File: src/rtl/exe_seq_ctrl.sv
// -----------------------------------------------------------------------------
// exe_seq_ctrl
//
// Command sequencer for the four-operation execution unit (subtract, compare,
// shift, bit change). Host commands are buffered in a small FIFO and issued
// one at a time to the unit's registered inputs. The result and status are
// captured once the unit's one-cycle register latency has elapsed, then held
// on a valid/ready result port. Supports chaining, where the last captured
// result replaces operand A, and sticky error tracking.
//
// Optional feature macro: EXE_SEQ_HALT_ON_ERR_EN
//   defined   : a consumed result with the ERROR bit set stops issuing (HALT)
//               until i_err_clr is pulsed; queued commands are kept.
//   undefined : errors only set o_err_sticky; issuing never stops.
//
// Parameters
//   BITS      operand/result width (must match the execution unit)
//   DEPTH     command FIFO entries (power of two, >= 2)
//   ERROR_BIT position of the ERROR flag in the unit's status (macros.hv)
//
// Ports
//   i_clk, i_rst          clock, asynchronous active-low reset
//   i_cmd_valid/o_cmd_ready, i_cmd_op/a/b/chain   command push interface
//   o_exe_a/b/op          operands and opcode driven to the execution unit
//   i_exe_out/status      registered result and status from the unit
//   o_res_valid/i_res_ready, o_res_data/status    result handshake
//   o_err_sticky, i_err_clr                       sticky error flag / clear
//   o_busy                sequencer active or commands pending
// -----------------------------------------------------------------------------
module exe_seq_ctrl #(
    parameter int BITS      = 8,
    parameter int DEPTH     = 4,
    parameter int ERROR_BIT = 1
) (
    input  logic            i_clk,
    input  logic            i_rst,
    input  logic            i_cmd_valid,
    output logic            o_cmd_ready,
    input  logic [1:0]      i_cmd_op,
    input  logic [BITS-1:0] i_cmd_a,
    input  logic [BITS-1:0] i_cmd_b,
    input  logic            i_cmd_chain,
    output logic [BITS-1:0] o_exe_a,
    output logic [BITS-1:0] o_exe_b,
    output logic [1:0]      o_exe_op,
    input  logic [BITS-1:0] i_exe_out,
    input  logic [3:0]      i_exe_status,
    output logic            o_res_valid,
    input  logic            i_res_ready,
    output logic [BITS-1:0] o_res_data,
    output logic [3:0]      o_res_status,
    output logic            o_err_sticky,
    input  logic            i_err_clr,
    output logic            o_busy
);

    localparam int PW = (DEPTH > 1) ? $clog2(DEPTH) : 1;
    localparam int CW = $clog2(DEPTH + 1);
    localparam int EW = 2 + BITS + BITS + 1;
    localparam logic [CW-1:0] FULL_CNT = CW'(DEPTH);

    localparam logic [2:0] S_IDLE  = 3'd0;
    localparam logic [2:0] S_ISSUE = 3'd1;
    localparam logic [2:0] S_WAIT  = 3'd2;
    localparam logic [2:0] S_HOLD  = 3'd3;
    localparam logic [2:0] S_HALT  = 3'd4;

    // Command FIFO storage: each entry is {op, a, b, chain}
    logic [EW-1:0]   r_mem [DEPTH];
    logic [PW-1:0]   r_wptr;
    logic [PW-1:0]   r_rptr;
    logic [CW-1:0]   r_count;

    logic [2:0]      r_state;
    logic [BITS-1:0] r_exe_a;
    logic [BITS-1:0] r_exe_b;
    logic [1:0]      r_exe_op;
    logic            r_res_valid;
    logic [BITS-1:0] r_res_data;
    logic [3:0]      r_res_status;
    logic            r_err_sticky;

    logic            w_push;
    logic            w_pop;
    logic            w_not_empty;
    logic            w_halt_go;
    logic [EW-1:0]   w_head;
    logic [1:0]      w_head_op;
    logic [BITS-1:0] w_head_a;
    logic [BITS-1:0] w_head_b;
    logic            w_head_chain;

    // Ready depends only on the registered count, so a same-cycle pop never
    // lets a full FIFO accept (no bypass path).
    assign o_cmd_ready = (r_count != FULL_CNT);
    assign w_push      = i_cmd_valid && o_cmd_ready;
    assign w_not_empty = (r_count != '0);

    assign w_head = r_mem[r_rptr];
    assign {w_head_op, w_head_a, w_head_b, w_head_chain} = w_head;

`ifdef EXE_SEQ_HALT_ON_ERR_EN
    // The decision is taken on the result being consumed, held in r_res_status.
    assign w_halt_go = r_res_status[ERROR_BIT];
`else
    assign w_halt_go = 1'b0;
`endif

    // A command leaves the FIFO either straight from IDLE or back-to-back when
    // the previous result is consumed and no halt is pending.
    assign w_pop = w_not_empty &&
                   ((r_state == S_IDLE) ||
                    ((r_state == S_HOLD) && i_res_ready && !w_halt_go));

    always_ff @(posedge i_clk) begin
        if (w_push) begin
            r_mem[r_wptr] <= {i_cmd_op, i_cmd_a, i_cmd_b, i_cmd_chain};
        end
    end

    // Pointers wrap naturally because DEPTH is a power of two.
    always_ff @(posedge i_clk or negedge i_rst) begin
        if (!i_rst) begin
            r_wptr  <= '0;
            r_rptr  <= '0;
            r_count <= '0;
        end else begin
            if (w_push) begin
                r_wptr <= r_wptr + PW'(1);
            end
            if (w_pop) begin
                r_rptr <= r_rptr + PW'(1);
            end
            if (w_push && !w_pop) begin
                r_count <= r_count + CW'(1);
            end else if (w_pop && !w_push) begin
                r_count <= r_count - CW'(1);
            end
        end
    end

    // Sequencer: loading the operands happens on the pop itself, so the unit
    // registers them on the following edge (ISSUE) and its output is ready to
    // be captured one edge later (WAIT).
    always_ff @(posedge i_clk or negedge i_rst) begin
        if (!i_rst) begin
            r_state      <= S_IDLE;
            r_exe_a      <= '0;
            r_exe_b      <= '0;
            r_exe_op     <= '0;
            r_res_valid  <= 1'b0;
            r_res_data   <= '0;
            r_res_status <= '0;
        end else begin
            if (w_pop) begin
                r_exe_op <= w_head_op;
                r_exe_b  <= w_head_b;
                r_exe_a  <= w_head_chain ? r_res_data : w_head_a;
            end
            case (r_state)
                S_IDLE: begin
                    if (w_pop) begin
                        r_state <= S_ISSUE;
                    end
                end
                S_ISSUE: begin
                    r_state <= S_WAIT;
                end
                S_WAIT: begin
                    r_res_data   <= i_exe_out;
                    r_res_status <= i_exe_status;
                    r_res_valid  <= 1'b1;
                    r_state      <= S_HOLD;
                end
                S_HOLD: begin
                    if (i_res_ready) begin
                        r_res_valid <= 1'b0;
                        if (w_halt_go) begin
                            r_state <= S_HALT;
                        end else if (w_pop) begin
                            r_state <= S_ISSUE;
                        end else begin
                            r_state <= S_IDLE;
                        end
                    end
                end
                S_HALT: begin
                    if (i_err_clr) begin
                        r_state <= S_IDLE;
                    end
                end
                default: begin
                    r_state <= S_IDLE;
                end
            endcase
        end
    end

    // Setting wins over a coincident clear so an error is never lost.
    always_ff @(posedge i_clk or negedge i_rst) begin
        if (!i_rst) begin
            r_err_sticky <= 1'b0;
        end else if ((r_state == S_WAIT) && i_exe_status[ERROR_BIT]) begin
            r_err_sticky <= 1'b1;
        end else if (i_err_clr) begin
            r_err_sticky <= 1'b0;
        end
    end

    assign o_exe_a      = r_exe_a;
    assign o_exe_b      = r_exe_b;
    assign o_exe_op     = r_exe_op;
    assign o_res_valid  = r_res_valid;
    assign o_res_data   = r_res_data;
    assign o_res_status = r_res_status;
    assign o_err_sticky = r_err_sticky;
    assign o_busy       = (r_state != S_IDLE) || w_not_empty;

endmodule

File: config.mk
export PLATFORM = ihp-sg13g2
export DESIGN_NAME = exe_seq_ctrl
export DESIGN_NICKNAME = d
export VERILOG_FILES = /design/src/rtl/exe_seq_ctrl.sv
export SDC_FILE = /design/constraint.sdc
export NUM_CORES = 1
export LEC_CHECK = 0
export BUFFER_PORTS_ARGS = -buffer_cell sg13g2_buf_2
export CORE_MARGIN = 20
export CORE_UTILIZATION = 54
export CTS_CLUSTER_DIAMETER = 40
export DETAILED_ROUTE_END_ITERATION = 8
export PLACE_DENSITY = 0.78
export SYNTH_ARGS = -nofsm -noshare
export SYNTH_HDL_FRONTEND = slang
export SYNTH_SLANG_ARGS = --single-unit
export TNS_END_PERCENT = 50
File: constraint.sdc
create_clock -name i_clk -period 2.64 [get_ports i_clk]
set_input_delay 0 -clock i_clk [delete_from_list [all_inputs] [get_ports i_clk]]
set_output_delay 0 -clock i_clk [all_outputs]
set_load 0.03 [all_outputs]
==> results of run 1 <==
worst paths after layout:
kind	endpoint	slack, ns	cells past startpoint	start
max	r_mem[0][2]$_DFFE_PP_	1.08	5	r_count[0]$_DFFE_PN0P_
min	o_res_status[2]$_DFFE_PN0P_	0.14	3	i_exe_status[2]
max reg2reg	r_mem[0][2]$_DFFE_PP_	1.08	5	r_count[0]$_DFFE_PN0P_
min reg2reg	o_exe_a[3]$_DFFE_PN0P_	0.31	2	o_exe_a[3]$_DFFE_PN0P_
max in group asynchronous	o_exe_b[1]$_DFFE_PN0P_	1.91	4	i_rst
min in group asynchronous	r_count[1]$_DFFE_PN0P_	0.18	2	i_rst
logic make-up after synthesis:
group           count (synthesis)  share of synthesized area
simple gates                   38                     0.0358
other cells                     1                   0.000774
xor+xnor                        5                    0.00774
compound gates                 29                     0.0311
mux                           118                      0.269
flops                         117                      0.611
buf+inv                        28                     0.0451
layout make-up:
type,instances,share of cell area
multi-input combinational,190,0.272
clock buffer,49,0.0723
tie,76,0.0466
sequential,117,0.484
inverter,5,0.00230
timing repair buffer,130,0.118
clock inverter,11,0.00506
metal layers:
metal | routed length (µm) | share of wire | global-route usage | vias to the layer above
Metal1 | - | - | - | 1737
Metal5 | 0 | 0 | 0 | -
Metal3 | 7050 | 0.45 | 0.123 | 21
Metal4 | 123 | 0.0079 | 0 | 0
Metal2 | 8470 | 0.54 | 0.182 | 1489
worst min-delay path: stages:
cell	delay [ns]
dlygate4sd3_1	0.34
buf_2	0.07
mux2_1	0.08
Yosys cell counts (2+ instances only):
cell / instances
nor3_1: 2
nand2_1: 5
a21o_1: 4
buf_8: 6
and2_1: 2
nor2b_1: 9
nor2_1: 9
buf_4: 6
a21oi_1: 18
mux4_1: 19
xnor2_1: 4
nor2_2: 2
a22oi_1: 2
dfrbpq_1: 117
o21ai_1: 3
buf_16: 2
buf_2: 6
nand3b_1: 2
inv_1: 5
buf_1: 3
nand3_1: 5
mux2_1: 99
repair_timing:
item                                    CTS  global route
endpoints found under the hold margin   100             0
endpoints found under the setup margin    0             0
hold buffers                             36             0
through the flow:
step | util | power [µW] | area, µm² | hold WS (ns)
floorplan | - | 5740 | 9930 | 0.0970
global placement | 0.612 | 6120 | 10300 | 0.185
detailed placement | 0.612 | 6200 | 10300 | 0.191
CTS | 0.701 | 7680 | 11800 | 0.124
global route | 0.701 | 8000 | 11800 | 0.115
finish | 0.701 | 7640 | 11800 | 0.139
power groups by stage:
stage	Combinational (µW)	Clock (µW)	Sequential, µW
floorplan	1630	0	4110
global placement	2110	0	4010
detailed placement	2160	0	4040
CTS	2210	1450	4020
global route	2370	1540	4090
finish	2190	1430	4010
flip-flops by register name, summed over array words and instances (netlist names):
signal and count:
o_err_sticky 1, o_exe_a 8, o_exe_b 8, o_exe_op 2, o_res_data 8, o_res_status 4, o_res_valid 1, r_count 3
r_mem 76, r_rptr 2, r_state 2, r_wptr 2
==> key figures, run 1 <==
Pwr
  – Sw Ratio: 0.238
  – Combinational power share: 0.287
  – Worst VDD drop: 8300 µV
  – Sequential share of power: 0.525
  – Pwr per Cell Area: 645 nW/µm²
  – Int Pwr: 5810 µW
  – Sw Pwr: 1820 µW
  – Lkg Pwr: 0.412 µW
  – Clock power frac: 0.188

Floorplanning
  – Core area: 16,900 µm²
  – DIE HEIGHT: 172 µm
  – IO Pins: 70
  – Tap cells: 0
  – Die width: 172 µm
  – DIE AREA: 29,500 µm²
  – Initial Util: 0.555
  – Num rows: 34

STA
  – Skew final: 0.00690 ns
  – Final period utilization: 0.589
  – Final setup margin: 1.08 ns
  – Max-fanout violation count: 1
  – Fin crit period: 1.56 ns
  – Worst slew pin tran: 0.489 ns
  – Hold Fails Final Rpt: 0
  – Pins Over Slew Limit: 0
  – RSZ-0062 raised after global routing: false
  – FMAX: 0.643 GHz
  – # setup viols final: 0
  – Total negative slack: 0 ns
  – Rel. slew slack: 0.805

Min path
  – Worst hold path type: in -> reg

CTS
  – Setup bufs post-CTS: 0
  – H-Tree Level Count: 5
  – Sink Count: 117
  – Clock-pin slew on the worst setup and hold paths: 0.03 ns
  – Clock buffer depth: 3
  – Worst-Skew Late Latency: 0.42 ns
  – Post-cts resize count: 0
  – CTS tree: built
  – TritonCTS buffer count: 49
  – CTS Root Buffer Type: buf_4

Worst setup path
  – Cell family with most CP delay: simple AND/OR/NAND/NOR gates
  – Crit-path max cell delay: 0.36 ns
  – CP Cell Sequence: nor2_2 -> a21o_1 -> nor3_1 -> buf_1 -> mux2_1
  – Crit-path slowest cell: nor3_1
  – Critical path class: reg -> reg
  – CP Max Fanout: 8
  – Crit end category: flip-flop
  – Data required time of the critical path: 2.93 ns
  – Number of buffers and inverters on the critical path: 1
  – Worst setup SP type: flip-flop
  – Data arrival, critical path: 1.85 ns

Cells and area
  – # fillers: 715
  – Sequential cell area: 5730 µm²
  – Most frequent cells in the layout: dfrbpq_1, mux2_1, tiehi
  – Post-Layout Cell Count: 578
  – Area occupied by multi-input gates: 3220 µm²
  – Fraction of layout cells with a size suffix above 1: 0.209
  – P&R area growth vs syn: 26.2%
  – Diode count: 0
  – Nets: 605
  – Most common cell after layout, fill and taps aside: dfrbpq_1

Placed design
  – Placed instance count: 482
  – Gpl congestion: 0.477
  – Pre-CTS setup slack: 1.08 ns
  – HPWL Detailed: 11,100 µm
  – Buffers on Ports: 69

Detailed routing
  – DRC violations left: 0
  – Antenna Nets Post-Route: 0
  – Vias per cell: 5.62
  – DR WL/cell: 27.1 µm
  – Drt pass-1 iters: 4
  – Drt first-iter violations: 122
  – Post-Route WL: 15,600 µm
  – Routed via count: 3,247

Global routing
  – Vias in the first global route: 3,633
  – Overflow after GRT: 0
  – First-pass GRT wire length: 24,700 µm
  – Initial antenna violation count: 0
  – Largest net degree at the start of global routing: 17
  – Total track usage: 0.0748

Logic synthesis
  – Synth top area share: 0.611
  – Top_reg_cell synth: dfrbpq_1
  – Mapped Area: 9380 µm²
  – Sequential element share of the synthesized area: 0.611
  – Unique cell type count in the Yosys netlist: 28
  – YS warnings: 1
  – Syn Inst Count: 336
  – Synth Register Bits: 117
  – Mapped Avg Cell Area: 27.9 µm²
  – Synth area leader: dfrbpq_1
  – Synth top area cells: dfrbpq_1, mux2_1, mux4_1

Status
  – Run status: finished, violations left
  – Failing checks: fanout limit

Run
  – MaxCap Viol Count: 0
No activity file was read; power rests on OpenSTA's default activity.
==> run 2, diff against run 1 <==
--- a/config.mk
+++ b/config.mk
@@ -7,7 +7,7 @@
 export LEC_CHECK = 0
 export BUFFER_PORTS_ARGS = -buffer_cell sg13g2_buf_2
 export CORE_MARGIN = 20
-export CORE_UTILIZATION = 54
+export CORE_UTILIZATION = 52
 export CTS_CLUSTER_DIAMETER = 40
 export DETAILED_ROUTE_END_ITERATION = 8
 export PLACE_DENSITY = 0.78
==> constraint.sdc (replaced) <==
create_clock -name i_clk -period 1.4 [get_ports i_clk]
set_input_delay 0 -clock i_clk [delete_from_list [all_inputs] [get_ports i_clk]]
set_output_delay 0 -clock i_clk [all_outputs]
set_load 0.03 [all_outputs]
==> key figures, run 2 (synthesized netlist as in run 1, its figures left out) <==
STA
  – # setup viols final: 0 (unchanged)
  – Hold Fails Final Rpt: 0 (unchanged)
  – Pins Over Slew Limit: 0 (unchanged)
  – Skew final: 0.00669 ns (-0.000215 ns)
  – Total negative slack: 0 ns (unchanged)
  – FMAX: 0.786 GHz (+22%)
  – RSZ-0062 raised after global routing: false
  – Final period utilization: 0.908 (+0.319)
  – Max-fanout violation count: 1 (unchanged)
  – Rel. slew slack: 0.869 (+0.0637)
  – Fin crit period: 1.27 ns (-0.284 ns)
  – Worst slew pin tran: 0.329 ns (-0.160 ns)

Cells and area
  – Cell area after layout: 12,000 µm² (+1.1%)
  – Sequential cell area: 5730 µm² (unchanged)
  – Reg with most FFs: r_mem
  – Largest register FFs: 76 (unchanged)
  – # fillers: 700 (-2.1%)
  – P&R area growth vs syn: 27.6%
  – Most common cell after layout, fill and taps aside: dfrbpq_1
  – Diode count: 0 (unchanged)
  – Fraction of layout cells with a size suffix above 1: 0.226 (+0.0165)
  – Area occupied by multi-input gates: 3220 µm² (unchanged)
  – Most frequent cells in the layout: dfrbpq_1, mux2_1, buf_2
  – Nets: 616 (+1.8%)

CTS
  – Worst-Skew Late Latency: 0.42 ns (about the same)
  – Clock buffer depth: 3 (unchanged)
  – Sink Count: 117 (unchanged)
  – CTS Root Buffer Type: buf_4
  – H-Tree Level Count: 5 (unchanged)
  – TritonCTS buffer count: 49 (unchanged)
  – CTS tree: built
  – Clock-pin slew on the worst setup and hold paths: 0.04 ns (about the same)

Pwr
  – Worst VDD drop: 7410 µV (-11%)
  – Sw Pwr: 3520 µW (+93%)
  – Sw Ratio: 0.242 (+0.00322)
  – Lkg Pwr: 0.434 µW (+5.4%)
  – Pwr per Cell Area: 1220 nW/µm² (+89%)
  – Int Pwr: 11,000 µW (+90%)
  – Sequential share of power: 0.519 (-0.006)
  – Combinational power share: 0.292 (+0.005)
  – Clock power frac: 0.189 (about the same)

Status
  – Failing checks: fanout limit
  – Run status: finished, violations left

Worst setup path
  – Worst setup SP type: flip-flop
  – Data required time of the critical path: 1.70 ns (-1.23 ns)
  – Crit-path slowest cell: dfrbpq_1
  – CP Max Fanout: 8 (unchanged)
  – CP Cell Sequence: nor2_2 -> a21o_1 -> nor3_1 -> buf_2 -> mux2_1
  – Crit end category: flip-flop
  – Critical path class: reg -> reg
  – Data arrival, critical path: 1.57 ns (-0.28 ns)
  – Crit-path max cell delay: 0.25 ns (-0.11 ns)

Global routing
  – Vias in the first global route: 3,668 (+0.96%)
  – Overflow after GRT: 0 (unchanged)
  – Initial antenna violation count: 0 (unchanged)
  – First-pass GRT wire length: 24,900 µm (+1.1%)
  – Largest net degree at the start of global routing: 17 (unchanged)
  – Total track usage: 0.0720 (-0.00278)

Min path
  – Worst hold path type: in -> reg

Detailed routing
  – Metal3 wire length: 7240 µm (+2.7%)
  – Routed via count: 3,360 (+3.5%)
  – Routed Metal2 length: 8540 µm (+0.76%)
  – Antenna Nets Post-Route: 0 (unchanged)
  – Vias per cell: 5.70 (+1.5%)
  – DR WL/cell: 27.1 µm (+0.12%)
  – Post-Route WL: 16,000 µm (+2.0%)
  – Drt first-iter violations: 134 (+9.8%)
  – Routed Metal4 length: 186 µm (+51%)
  – Drt pass-1 iters: 4 (unchanged)
  – DRC violations left: 0 (unchanged)

Floorplanning
  – Initial Util: 0.545 (-0.00995)
  – Die width: 174 µm (+1.5%)
  – Num rows: 34 (unchanged)
  – IO Pins: 70 (unchanged)
  – Core area: 17,200 µm² (+1.8%)
  – DIE AREA: 30,400 µm² (+2.9%)
  – Tap cells: 0 (unchanged)
  – DIE HEIGHT: 174 µm (+1.5%)

Placed design
  – HPWL Detailed: 11,200 µm (+1.1%)
  – Placed inst area: 10,400 µm² (+0.95%)
  – Gpl congestion: 0.543 (+14%)
  – Buffers on Ports: 69 (unchanged)

Run
  – MaxCap Viol Count: 0 (unchanged)
## run 2: cell types whose count changed in the layout (fill, tap and decap cells not counted), sizes merged
cell	delta
buf	+11
## run 2: per-stage QoR
| stage | total power (µW) | hold WS [ns] | instances | utilization | worst slack [ns] |
|---|---|---|---|---|---|
| 3_5_place_dp | 11800 | 0.189 | 490 | 0.606 | 0.104 |
| 2_1_floorplan | 10800 | 0.0970 | 411 | - | 0.374 |
| 5_1_grt | 15200 | 0.109 | 589 | 0.695 | 0.0763 |
| 3_3_place_gp | 11600 | 0.186 | 490 | 0.606 | 0.209 |
| 6_report | 14600 | 0.133 | 589 | 0.695 | 0.128 |
| 4_1_cts | 14600 | 0.118 | 586 | 0.694 | 0.0952 |
## run 2: layout make-up
| cell class | instances | area share |
|---|---|---|
| flip-flops and latches | 117 | 0.479 |
| multi-input cells | 190 | 0.269 |
| repair buffers | 141 | 0.127 |
| clock buffers | 49 | 0.0715 |
| tie cells | 76 | 0.0461 |
| clock inverters | 11 | 0.00500 |
| inverters | 5 | 0.00227 |
## run 2: worst paths after layout
check / from / end / slack (ns) / cells after the start
worst min-delay path: i_exe_status[2] / o_res_status[2]$_DFFE_PN0P_ / 0.13 / 3
worst min register to register: o_exe_a[0]$_DFFE_PN0P_ / o_exe_a[0]$_DFFE_PN0P_ / 0.31 / 2
worst max register to register: r_count[1]$_DFFE_PN0P_ / r_mem[0][5]$_DFFE_PP_ / 0.13 / 5
worst max-delay path: r_count[1]$_DFFE_PN0P_ / r_mem[0][5]$_DFFE_PP_ / 0.13 / 5
max in group asynchronous: i_rst / o_exe_op[0]$_DFFE_PN0P_ / 0.76 / 4
min in group asynchronous: i_rst / o_res_status[3]$_DFFE_PN0P_ / 0.20 / 2
## run 2: worst max-delay path: cells and delay by family, from the launching register on
kind            cells  cell delay (ns)
mux                 1             0.19
flops               1             0.25
simple gates        2             0.34
buf+inv             1             0.24
compound gates      1             0.14
## run 2: power by group through the flow
stage	Clock (µW)	Combinational, µW	Sequential [µW]
2_1_floorplan	0	3070	7740
3_3_place_gp	0	4080	7550
3_5_place_dp	0	4150	7610
4_1_cts	2750	4270	7570
5_1_grt	2910	4570	7700
6_report	2750	4260	7550
## run 2: layer usage
metal | vias to the layer above | global-route usage | share of wire
Metal1 | 1749 | - | -
Metal2 | 1569 | 0.178 | 0.53
Metal3 | 42 | 0.117 | 0.45
Metal4 | 0 | 0 | 0.012
Metal5 | - | 0 | 0
## run 2: what timing repair did
item,4_1_cts,5_1_grt
endpoints found under the setup margin,0,1
setup buffers,0,3
hold endpoints to repair,102,0
resized for setup,0,0
hold buffers,36,0
